## config.mk

```make
export PLATFORM = ihp-sg13g2
export DESIGN_NAME = pkt_dmux_n
export DESIGN_NICKNAME = d
export VERILOG_FILES = /design/src/rtl/pkt_dmux_n.sv
export SDC_FILE = /design/constraint.sdc
export NUM_CORES = 1
export LEC_CHECK = 0
export BUFFER_PORTS_ARGS = -buffer_cell sg13g2_buf_2
export CAP_MARGIN = 15
export CORE_UTILIZATION = 58
export CTS_CLUSTER_SIZE = 8
export DETAILED_ROUTE_END_ITERATION = 8
export GPL_TIMING_DRIVEN = 1
export PLACE_DENSITY = 0.95
export SYNTH_ARGS = -nofsm -noshare
export SYNTH_HDL_FRONTEND = slang
export SYNTH_SLANG_ARGS = --single-unit
```

## constraint.sdc

```tcl
create_clock -name clk -period 4.17 [get_ports clk]
set_input_delay 0.6255 -clock clk [delete_from_list [all_inputs] [get_ports clk]]
set_output_delay 0.6255 -clock clk [all_outputs]
set_load 0.005 [all_outputs]
```

## src/rtl/pkt_dmux_n.sv

```systemverilog
// pkt_dmux_n: classifies each packet on the 134-bit metadata/packet bus from
// its first two beats and replicates it onto a masked subset of N_OUT channels.
// Beats pass through a two-stage buffer (b1 -> b0) and a registered output
// stage, so a beat sampled on edge k is presented on out_data after edge k+2.
module pkt_dmux_n #(
  parameter int          DW        = 134,
  parameter int          N_OUT     = 4,
  parameter logic [15:0] PTP_ETYPE = 16'h88F7
) (
  input  logic             clk,
  input  logic             rst_n,
  input  logic             pktin_data_wr,
  input  logic [DW-1:0]    pktin_data,
  input  logic             pktin_data_valid,
  input  logic             pktin_data_valid_wr,
  output logic             pktin_ready,
  output logic [N_OUT-1:0] out_data_wr,
  output logic [DW-1:0]    out_data,
  output logic             out_data_valid,
  output logic [N_OUT-1:0] out_data_valid_wr,
  input  logic [N_OUT-1:0] out_alf,
  input  logic [47:0]      device_mac,
  input  logic [1:0]       device_role,
  input  logic [N_OUT-1:0] cfg_local_mask,
  input  logic [N_OUT-1:0] cfg_fwd_mask,
  input  logic [N_OUT-1:0] cfg_nonptp_mask,
  output logic [31:0]      drop_cnt,
  output logic [15:0]      err_cnt
);

  localparam logic [1:0] TAG_HEAD = 2'b01;
  localparam logic [1:0] TAG_TAIL = 2'b10;

  // Input-side packet tracking: HDR waits for the classifying beat,
  // FWD/DROP accept the body until the tail has entered.
  typedef enum logic [1:0] {S_IDLE, S_HDR, S_FWD, S_DROP} state_t;

  state_t r_state, w_state_next;

  logic [DW-1:0]    r_b0_data, r_b1_data;
  logic             r_b0_v, r_b1_v;
  logic             r_b0_tail, r_b1_tail;
  logic             r_b0_good, r_b1_good;
  logic [N_OUT-1:0] r_b0_mask, r_b1_mask;
  logic [N_OUT-1:0] r_sel_mask;

  logic [N_OUT-1:0] r_out_wr, r_out_vwr;
  logic [DW-1:0]    r_out_data;
  logic             r_out_valid;
  logic [31:0]      r_drop_cnt;
  logic [15:0]      r_err_cnt;

  logic [1:0]       w_tag_in;
  logic [47:0]      w_dmac;
  logic [15:0]      w_etype, w_ptype;
  logic             w_is_local, w_is_bcast;
  logic [N_OUT-1:0] w_cls_mask;
  logic             w_take, w_abort, w_classify;
  logic             w_emit;
  logic [N_OUT-1:0] w_ch_wr, w_ch_vwr;
  logic             w_unused_role;

  assign pktin_ready   = ~|out_alf;
  assign w_tag_in      = pktin_data[DW-1:DW-2];
  assign w_dmac        = pktin_data[127:80];
  assign w_etype       = pktin_data[31:16];
  assign w_ptype       = pktin_data[15:0];
  assign w_is_local    = (w_dmac == device_mac);
  assign w_is_bcast    = (w_dmac == 48'hFFFF_FFFF_FFFF);
  assign w_unused_role = device_role[0];

  // Class mask derived from the beat that follows the metadata head.
  always_comb begin
    w_cls_mask = '0;
    if (w_etype != PTP_ETYPE) begin
      w_cls_mask = cfg_nonptp_mask;
    end else if (device_role[1]) begin
      if (w_is_local && (w_ptype == 16'h0301 || w_ptype == 16'h0401))
        w_cls_mask = cfg_local_mask;
      else if (w_is_bcast)
        w_cls_mask = cfg_local_mask | cfg_fwd_mask;
      else
        w_cls_mask = cfg_fwd_mask;
    end else if (w_is_local || w_is_bcast) begin
      w_cls_mask = cfg_local_mask;
    end
  end

  // Next-state and beat acceptance; a missing beat before the tail aborts.
  always_comb begin
    w_state_next = r_state;
    w_take       = 1'b0;
    w_abort      = 1'b0;
    w_classify   = 1'b0;
    case (r_state)
      S_IDLE: begin
        if (pktin_data_wr && w_tag_in == TAG_HEAD && pktin_ready) begin
          w_take       = 1'b1;
          w_state_next = S_HDR;
        end
      end
      S_HDR: begin
        if (pktin_data_wr) begin
          w_take     = 1'b1;
          w_classify = 1'b1;
          if (w_tag_in == TAG_TAIL)
            w_state_next = S_IDLE;
          else if (w_cls_mask == '0)
            w_state_next = S_DROP;
          else
            w_state_next = S_FWD;
        end else begin
          w_abort      = 1'b1;
          w_state_next = S_IDLE;
        end
      end
      default: begin
        if (pktin_data_wr) begin
          w_take = 1'b1;
          if (w_tag_in == TAG_TAIL)
            w_state_next = S_IDLE;
        end else begin
          w_abort      = 1'b1;
          w_state_next = S_IDLE;
        end
      end
    endcase
  end

  // On abort only a completed previous packet's tail may still leave b0;
  // beats of the aborted packet that are still buffered are discarded.
  assign w_emit = r_b0_v & (~w_abort | r_b0_tail);

  genvar gi;
  generate
    for (gi = 0; gi < N_OUT; gi++) begin : g_ch
      assign w_ch_wr[gi]  = w_emit & r_b0_mask[gi];
      assign w_ch_vwr[gi] = w_emit & r_b0_tail & r_b0_mask[gi];
    end
  endgenerate

  // State register.
  always_ff @(posedge clk or negedge rst_n) begin
    if (!rst_n) r_state <= S_IDLE;
    else        r_state <= w_state_next;
  end

  // Beat buffer: shifts every cycle; the head picks up its mask as it
  // moves into b0, on the same edge that classifies the packet.
  always_ff @(posedge clk or negedge rst_n) begin
    if (!rst_n) begin
      r_b1_v    <= 1'b0;
      r_b1_data <= '0;
      r_b1_tail <= 1'b0;
      r_b1_good <= 1'b0;
      r_b1_mask <= '0;
      r_b0_v    <= 1'b0;
      r_b0_data <= '0;
      r_b0_tail <= 1'b0;
      r_b0_good <= 1'b0;
      r_b0_mask <= '0;
    end else begin
      r_b1_v    <= w_take;
      r_b1_data <= w_take ? pktin_data : '0;
      r_b1_tail <= w_take && (w_tag_in == TAG_TAIL);
      r_b1_good <= w_take && (w_tag_in == TAG_TAIL) && pktin_data_valid_wr && pktin_data_valid;
      r_b1_mask <= w_classify ? w_cls_mask : r_sel_mask;
      if (w_abort) begin
        r_b0_v    <= 1'b0;
        r_b0_data <= '0;
        r_b0_tail <= 1'b0;
        r_b0_good <= 1'b0;
        r_b0_mask <= '0;
      end else begin
        r_b0_v    <= r_b1_v;
        r_b0_data <= r_b1_data;
        r_b0_tail <= r_b1_tail;
        r_b0_good <= r_b1_good;
        r_b0_mask <= w_classify ? w_cls_mask : r_b1_mask;
      end
    end
  end

  // Selection mask is held from classification until the next one.
  always_ff @(posedge clk or negedge rst_n) begin
    if (!rst_n)          r_sel_mask <= '0;
    else if (w_classify) r_sel_mask <= w_cls_mask;
  end

  // Registered outputs; data bus forced to zero whenever no strobe is up.
  always_ff @(posedge clk or negedge rst_n) begin
    if (!rst_n) begin
      r_out_wr    <= '0;
      r_out_vwr   <= '0;
      r_out_data  <= '0;
      r_out_valid <= 1'b0;
    end else begin
      r_out_wr    <= w_ch_wr;
      r_out_vwr   <= w_ch_vwr;
      r_out_data  <= (|w_ch_wr) ? r_b0_data : '0;
      r_out_valid <= (|w_ch_vwr) ? r_b0_good : 1'b0;
    end
  end

  // Saturating drop (empty mask) and abort counters.
  always_ff @(posedge clk or negedge rst_n) begin
    if (!rst_n) begin
      r_drop_cnt <= '0;
      r_err_cnt  <= '0;
    end else begin
      if (w_classify && w_cls_mask == '0 && r_drop_cnt != 32'hFFFF_FFFF)
        r_drop_cnt <= r_drop_cnt + 32'd1;
      if (w_abort && r_err_cnt != 16'hFFFF)
        r_err_cnt <= r_err_cnt + 16'd1;
    end
  end

  assign out_data_wr       = r_out_wr;
  assign out_data_valid_wr = r_out_vwr;
  assign out_data          = r_out_data;
  assign out_data_valid    = r_out_valid;
  assign drop_cnt          = r_drop_cnt;
  assign err_cnt           = r_err_cnt;

endmodule
```

### Word-level counts from Yosys, hierarchy flattened

Index checks and enable logic that the tools add are counted.

* shift-type cells: 0
* order comparisons: 0
* $add $sub $neg: 2
* divide/modulo/power cells: 0
* reductions and logical operators: 18
* bitwise gates (word level): 13
* $mul: 0
* eq/ne operators: 12
* multiplexer cells: 27

Operator list (number)
* $mux 134: 3
* $eq 48x48->1: 1
* $eq 48x48->1 const B: 1
* $add 32x1->32 const B: 1
* $ne 16x16->1 const B: 2
* $ne 32x32->1 const B: 1
* $mux 4: 7
* $add 16x1->16 const B: 1
* $eq 16x10->1 const B: 1
* $eq 16x11->1 const B: 1
* $reduce_or 4->1: 3
* $mux 1: 11
* $and 1x1->1: 10
* $mux 2: 5
* $logic_and 1x1->1: 9
* $eq 2x1->1 const B: 2
* $logic_not 4->1: 1
* $ne 4x1->1 const B: 1
* $or 4x4->4: 1
* $pmux 2 s2: 1
* $eq 2x2->1 const B: 1
* $logic_not 2->1: 1
* $logic_or 1x1->1: 2
* $ne 2x2->1 const B: 1
* other kinds (4): 4

* bits of input ports: 205
* memories kept: 0
* RAM bits: 0
* logic and storage cells: 89
* output and inout port bits: 192
* memory bits (read-only): 0
* register bits: 475
* bits in latches: 0

### Longest topological paths before layout

Gate-level depths: netlist (run 1).

* depth after elaboration: 11
* mapped depth: 11
* gate-level depth less buffers: 8

### Worst setup path after synthesis (run 1)

No wires, ideal clock.

* kind: input port to flip-flop
* start point: input pktin_data[12]
* end point: register r_drop_cnt[3] (netlist: drop_cnt[3])
* required time: 4047 ps
* library setup time: 123 ps
* arrival time: 1800 ps
* cell stages on the path: 10
* path slack: 2246 ps
* path buffers: 2
* path through: or4_1 nor3_1 and4_1 nand4_1 a221oi_1 o21ai_1 buf_4 buf_8 nor3_1 xor2_1

* longest elaborated chain between the ends: 9
* elaborated cells between the ends (all ways): 10
* classes of those cells: eq/ne: 2; mux: 3; reduce/logical: 5

Ends and longest elaborated chain
* from (decl): line 13 `input logic [DW-1:0] pktin_data,`
* $eq 16x10->1 or $eq 16x11->1 (tied branches): line 78 `if (w_is_local && (w_ptype == 16'h0301 || w_ptype == 16'h0401))`
* $logic_or 1x1->1 (*): line 78
* $logic_and 1x1->1 (*): line 78
* $mux 4 (*): line 78
* $mux 4 (*): line 77 `end else if (device_role[1]) begin`
* $mux 4 (*): line 75 `if (w_etype != PTP_ETYPE) begin`
* $logic_not 4->1 (*): line 211 `if (w_classify && w_cls_mask == '0 && r_drop_cnt != 32'hFFFF_FFFF)`
* $logic_and 1x1->1 (*) (2 in a row): line 211
* to (signal assigned): line 212 `r_drop_cnt <= r_drop_cnt + 32'd1;`
* to (decl): line 50 `logic [31:0] r_drop_cnt;`

Mark *: on every way between the ends. The rest lies on a longest branch, timed or not.
A chain may end at the register's enable or synchronous reset.

### Final worst setup path (run 1)

* start point: input out_alf[2]
* end point: register r_b1_data[117]

* longest elaborated chain between the ends: 6

Ends and longest elaborated chain
* from (decl): line 21 `input logic [N_OUT-1:0] out_alf,`
* $reduce_or 4->1: line 63 `assign pktin_ready = ~|out_alf;`
* $logic_not 1->1: line 63
* $logic_and 1x1->1: line 97 `if (pktin_data_wr && w_tag_in == TAG_HEAD && pktin_ready) begin`
* $mux 1: line 97
* $mux 1
* $mux 134: line 164 `r_b1_data <= w_take ? pktin_data : '0;`
* to (signal assigned): line 164
* to (decl): line 40 `logic [DW-1:0] r_b0_data, r_b1_data;`

No other way between the ends.

==> results of run 1 <==
==> power by group <==
group          internal [W]  switching (W)
Combinational      0.000106       0.000149
Clock               0.00284        0.00133
Sequential          0.00621      0.0000212
Total               0.00915        0.00150
==> cells by family (layout without fill, tap and decap cells) <==
family | Yosys count | count (layout) | share of synthesized area [%]
compound gates | 25 | 25 | 0.845
flops | 475 | 475 | 74.7
xor+xnor | 92 | 92 | 4.29
simple gates | 587 | 587 | 17.9
mux | 1 | 1 | 0.0583
buf+inv | 88 | 662 | 2.17
==> layer usage <==
layer | vias to the layer above | track usage [%] | part of all wire, %
Metal3 | 424 | 16.1 | 38
Metal2 | 5291 | 32.7 | 57
Metal4 | 12 | 0.900 | 5.3
Metal1 | 5597 | - | -
Metal5 | - | 0 | 0.23
==> synth_stat cells (all sizes together), types with 3 or more instances <==
library cell | count | share of area, %
xor2 | 20 | 0.93
inv | 31 | 0.54
nand2 | 20 | 0.47
nor4 | 26 | 1.4
nor2b | 145 | 4.2
and2 | 284 | 8.3
a21oi | 3 | 0.087
dfrbpq | 475 | 75
nor2 | 24 | 0.56
nand3 | 8 | 0.23
o21ai | 14 | 0.41
buf | 57 | 1.6
nand3b | 3 | 0.12
or4 | 3 | 0.14
nor3 | 22 | 0.64
nand2b | 4 | 0.12
xnor2 | 72 | 3.4
and4 | 4 | 0.19
or3 | 4 | 0.16
nand4 | 36 | 1.3
a221oi | 5 | 0.23
==> cell usage in the layout (no fill, tap or decap) <==
master / count
a21o_1: 2
a21oi_1: 3
a221oi_1: 5
a22oi_1: 1
and2_1: 284
and3_1: 2
and4_1: 4
buf_1: 154
buf_16: 81
buf_2: 395
buf_8: 1
dfrbpq_1: 475
inv_1: 31
mux2_1: 1
nand2_1: 20
nand2b_1: 4
nand3_1: 8
nand3b_1: 3
nand4_1: 36
nor2_1: 24
nor2b_1: 145
nor3_1: 22
nor4_1: 12
nor4_2: 14
o21ai_1: 14
or2_1: 2
or3_1: 4
or4_1: 3
xnor2_1: 72
xor2_1: 20
==> through the flow <==
step           setup slack [ns]  hold slack, ns
2_1_floorplan              2.25           0.244
3_3_place_gp               1.45           0.245
3_5_place_dp               1.37           0.246
4_1_cts                    1.72           0.226
5_1_grt                    1.54           0.248
6_report                   1.72           0.247
==> state kept, by name, summed over array words and instances (netlist names) <==
signal             flops
out_data             134
r_b0_data            134
r_b1_data            134
drop_cnt              32
err_cnt               16
out_data_valid_wr      4
out_data_wr            4
r_b0_mask              4
r_sel_mask             4
r_state                2
out_data_valid         1
r_b0_good              1
r_b0_tail              1
r_b0_v                 1
r_b1_good              1
r_b1_tail              1
r_b1_v                 1
==> path summary, 6_finish.rpt <==
| path | endpoint | slack, ns | cells after the start |
|---|---|---|---|
| min in group asynchronous | drop_cnt[27] | 0.66 | 2 |
| max | r_b1_data[117] | 1.72 | 9 |
| min reg2reg | r_b0_data[8] | 0.25 | 1 |
| max reg2reg | r_b0_data[70] | 2.08 | 10 |
| max in group asynchronous | out_data[133] | 2.46 | 6 |
| min | r_b0_data[8] | 0.25 | 1 |
==> worst register-to-register path: stages, from the launching register on <==
cell	delay, ns
dfrbpq_1	0.21
nor2_1	0.13
or2_1	0.13
buf_1	0.22
buf_1	0.21
buf_1	0.19
buf_1	0.19
buf_1	0.18
buf_1	0.17
buf_1	0.20
and2_1	0.15
==> final cells by class <==
type	instances	area, sq um
Sequential cell	475	23300
Multi-Input combinational cell	705	7200
Clock buffer	82	3700
Timing Repair Buffer	549	4700
Inverter	31	169
Fill cell	1841	13400
==> summary.txt, run 1 <==
Postcts setup bufs - 0
DP HPWL - 49.8 mm
Hold Vio Cnt, Final - 0
HP Class - reg2reg
Leakage - 1200 nW
Max cap viols - 0
Synthesis-to-finish area growth - 25.3%
Worst Hold Launch - r_b1_data[8]
Number of global-route vias before repair - 11600
Cell family with most CP delay - buffers and inverters
Post_cts resized - 0
Die height - 267 um
Critical Path Max Stage Delay - 0.51 ns
Syn avg cell area - 24.6 sq um
Fin Clk Skew - 0.00994 ns
Total I/O pin count - 397
Peak supply drop - 2.53 mV
Pwr Total - 0.0107 W
Critical-path cell list - buf_2, nor4_1, nand3b_1, a21oi_1, buf_1, buf_1, buf_1, buf_1, and2_1
Slowest CP cell - a21oi_1
ANT cells - 0
Post-route cell area - 0.0390 sq mm
Post-route DRC - 0
Port Buf Inserts - 395
Detailed Route Iter0 Violations - 777
Initial Utilization - 59.4%
Synth cell types - 30
Crit path DAT - 2.70 ns
WL per Instance - 35.9 um
WP data required - 4.43 ns
Synth Instances - 1268
Row Count - 60
DP Area - 0.0353 sq mm
Initial antenna violation count - 0
Layout Cells excl Fill - 1842
Drt first pass iters - 5
CP Buf/Inv Count - 5
Maximum clock frequency - 409 MHz
Vias per inst - 6.15
Pwr dens - 273 mW/mm^2
CTS Buf Count - 77
Metal2 WL - 37.6 mm
Min cycle time layout - 2.45 ns
Worst R2R Start - r_state[1]
RSZ-0062 raised after global routing - false
Core Area - 0.0525 sq mm
Synthesized cell area - 0.0311 sq mm
Synth warn - 1
Metal3 routed WL - 24.9 mm
Ys flop type - dfrbpq_1
Die Width - 267 um
CTS root buf - buf_8
Largest net degree at the start of global routing - 17
Worst-skew pair later-pin latency - 0.39 ns
First-pass GRT wire length - 96.8 mm
Total clock sinks - 475
Setup violations, final - 0
Slew Viols, Final - 0
Startpoint class of the critical path - primary input
Max-fanout violation count - 1
Share of cells above drive strength 1 - 26.7%
Status - finished with violations
ANT nets after route - 0
Via count - 11300
Critical path endpoint category - flip-flop
Overall routing resource usage - 12.0%
Setup TNS - 0 ns
Placed instance count - 1760
Routed Metal4 length - 3.53 mm
#FFs+latches synth - 475
Sequential area share after synthesis - 74.7%
Clk pin slew, worst setup/hold paths - 0.02 ns
Hold Buf Count CTS - 0
Htree depth - 4
Final #Nets - 2044
Crit-path most repeated cell - buf_1
Syn Nets - 1473
Maximum root-to-sink buffer count - 3
CTS tree - built
# Taps - 0
Crit share post-route - 58.7%
Routability congestion estimate - 0.595
Failing checks - max-fanout violations
Worst-path maximum fanout - 8
Final core occ - 74.4%
Worst slew margin - 76.5%
Die ar. - 0.0711 sq mm
Total gr overflow - 0
Routed Wire Length - 66.2 mm
WS Path Type - in2reg
Crit path from - out_alf[2]
Slew @ Worst Pin - 0.589 ns
No activity file was read; power rests on OpenSTA's default activity.
==> run 2, diff against run 1 <==
--- a/config.mk
+++ b/config.mk
@@ -7,11 +7,11 @@
 export LEC_CHECK = 0
 export BUFFER_PORTS_ARGS = -buffer_cell sg13g2_buf_2
 export CAP_MARGIN = 15
-export CORE_UTILIZATION = 58
+export CORE_UTILIZATION = 48
 export CTS_CLUSTER_SIZE = 8
 export DETAILED_ROUTE_END_ITERATION = 8
 export GPL_TIMING_DRIVEN = 1
-export PLACE_DENSITY = 0.95
+export PLACE_DENSITY = 0.86
 export SYNTH_ARGS = -nofsm -noshare
 export SYNTH_HDL_FRONTEND = slang
 export SYNTH_SLANG_ARGS = --single-unit
==> constraint.sdc (replaced) <==
create_clock -name clk -period 2.25 [get_ports clk]
set_input_delay 0.3375 -clock clk [delete_from_list [all_inputs] [get_ports clk]]
set_output_delay 0.3375 -clock clk [all_outputs]
set_load 0.005 [all_outputs]
==> run 2 against run 1 <==
The flow still finishes with violations (max-fanout violations). Cell area grew 0.81%. Worst hold slack got worse by 0.15 ns. Flip-flop and latch count unchanged. Non-clock buffer count rose by 31. Combinational power is 88% higher. Largest cell class unchanged. Largest power group unchanged.
==> summary.txt, run 2 (synthesis gave the netlist of run 1 again) <==
Leakage - 1900 nW
Hold Path Cell Cnt - 2
Final #Nets - 2075
Crit share post-route - 88.9%
Hold path endpoint - r_b1_data[74]
Peak supply drop - 6.16 mV
CP Buf/Inv Count - 1
Fill count - 2899
Worst-path maximum fanout - 8
Total I/O pin count - 397
Slowest CP cell - buf_4
ANT nets after route - 0
RSZ-0062 raised after global routing - false
Worst-skew pair later-pin latency - 0.39 ns
First-pass GRT wire length - 92.1 mm
Post_cts resized - 0
Synthesis-to-finish area growth - 26.4%
CTS root buf - buf_8
Routed Wire Length - 62.5 mm
HP Class - in2reg
Max cap viols - 0
Port Buf Inserts - 395
Setup TNS - 0 ns
Worst Hold Launch - pktin_data[74]
Slew @ Worst Pin - 0.460 ns
Most common cell after layout, fill and taps aside - dfrbpq_1
Pwr dens - 502 mW/mm^2
Total gr overflow - 0
Reg2Reg Depth - 9
Die Width - 290 um
Cell family with most CP delay - simple AND/OR/NAND/NOR gates
Number of global-route vias before repair - 11400
Htree depth - 4
Row Count - 67
Metal3 routed WL - 25.5 mm
Detailed Route Iter0 Violations - 579
Worst slew margin - 81.6%
Critical Path Max Stage Delay - 0.26 ns
Max-fanout violation count - 1
Vias per inst - 5.83
Internal reg-to-reg setup slack - 0.25 ns
Fin Clk Skew - 0.00821 ns
Status - finished with violations
ANT cells - 0
Slew Viols, Final - 0
DP HPWL - 49.4 mm
Largest net degree at the start of global routing - 17
Die height - 290 um
Setup violations, final - 0
Postcts setup bufs - 0
Core Area - 0.0644 sq mm
RR Endpoint - drop_cnt[13]
Crit path DAT - 2.25 ns
WS Path Type - reg2reg
Die ar. - 0.0839 sq mm
Metal2 WL - 34.8 mm
Clk pin slew, worst setup/hold paths - 0.02 ns
Worst R2R Start - drop_cnt[0]
WL per Instance - 33.4 um
Maximum clock frequency - 500 MHz
Commonest non-fill, non-tap cells in the layout - dfrbpq_1 (475), buf_2 (414), and2_1 (284)
Min cycle time layout - 2.00 ns
Total clock sinks - 475
Critical path endpoint category - flip-flop
CTS Buf Count - 77
Routability congestion estimate - 0.577
WP data required - 2.50 ns
Critical-path cell list - nand4_1, or3_1, or4_1, nor4_1, a221oi_1, o21ai_1, buf_4, nor4_2, xor2_1
Initial Utilization - 48.3%
Overall routing resource usage - 9.64%
Hold Vio Cnt, Final - 0
Failing checks - max-fanout violations
Via count - 10900
Hold Buf Count CTS - 0
Share of cells above drive strength 1 - 27.4%
Startpoint class of the critical path - flip-flop
Routed Metal4 length - 2.22 mm
Post-route DRC - 0
# Taps - 0
Drt first pass iters - 4
Hold slack - 0.100 ns
Initial antenna violation count - 1
CTS tree - built
Maximum root-to-sink buffer count - 3
==> run 2: cell types whose count changed in the layout (fill, tap and decap cells not counted) <==
cell	delta
buf_1	+8
buf_4	+1
buf_2	+19
buf_8	+3
==> run 2: metal layers <==
layer	share of wire (%)	global-route usage, %
Metal3	41	14.2
Metal2	56	25.1
Metal4	3.6	0.479
Metal5	0.070	0
==> run 2: report_power, final <==
| part | total (W) | internal [W] | switching [W] |
|---|---|---|---|
| registers | 0.0115 | 0.0115 | 0.0000364 |
| clock network | 0.00772 | 0.00525 | 0.00246 |
| logic | 0.000480 | 0.000206 | 0.000273 |
==> run 2: worst max-delay path by stage <==
stage	slack, ns	endpoint	depth (start not counted)	start
after floorplan	0.61	drop_cnt[3]	10	pktin_data[12]
after global placement	0.05	drop_cnt[12]	11	pktin_data[97]
after detailed placement	0.004	drop_cnt[10]	11	pktin_data[113]
after CTS	0.26	drop_cnt[12]	9	drop_cnt[0]
after global routing	0.11	drop_cnt[10]	9	drop_cnt[0]
final	0.25	drop_cnt[13]	9	drop_cnt[0]
==> run 2: area by class of cell <==
type                    count  area, sq um  share of cell area (%)
clock buffers              82         3700                    9.40
flip-flops and latches    475        23300                    59.1
repair buffers            580         5020                    12.7
multi-input cells         705         7200                    18.3
inverters                  31          169                   0.429
==> run 2: through the flow <==
stage	instances	worst slack, ns	power [W]	instance area, sq um	util [%]
6_report	1873	0.250	0.0197	39400	61.1
5_1_grt	1873	0.114	0.0201	39400	61.1
4_1_cts	1873	0.261	0.0198	39400	61.1
3_5_place_dp	1791	0.00385	0.0121	35700	55.3
3_3_place_gp	1791	0.0550	0.0121	35700	55.3
2_1_floorplan	1268	0.614	0.0117	31100	-
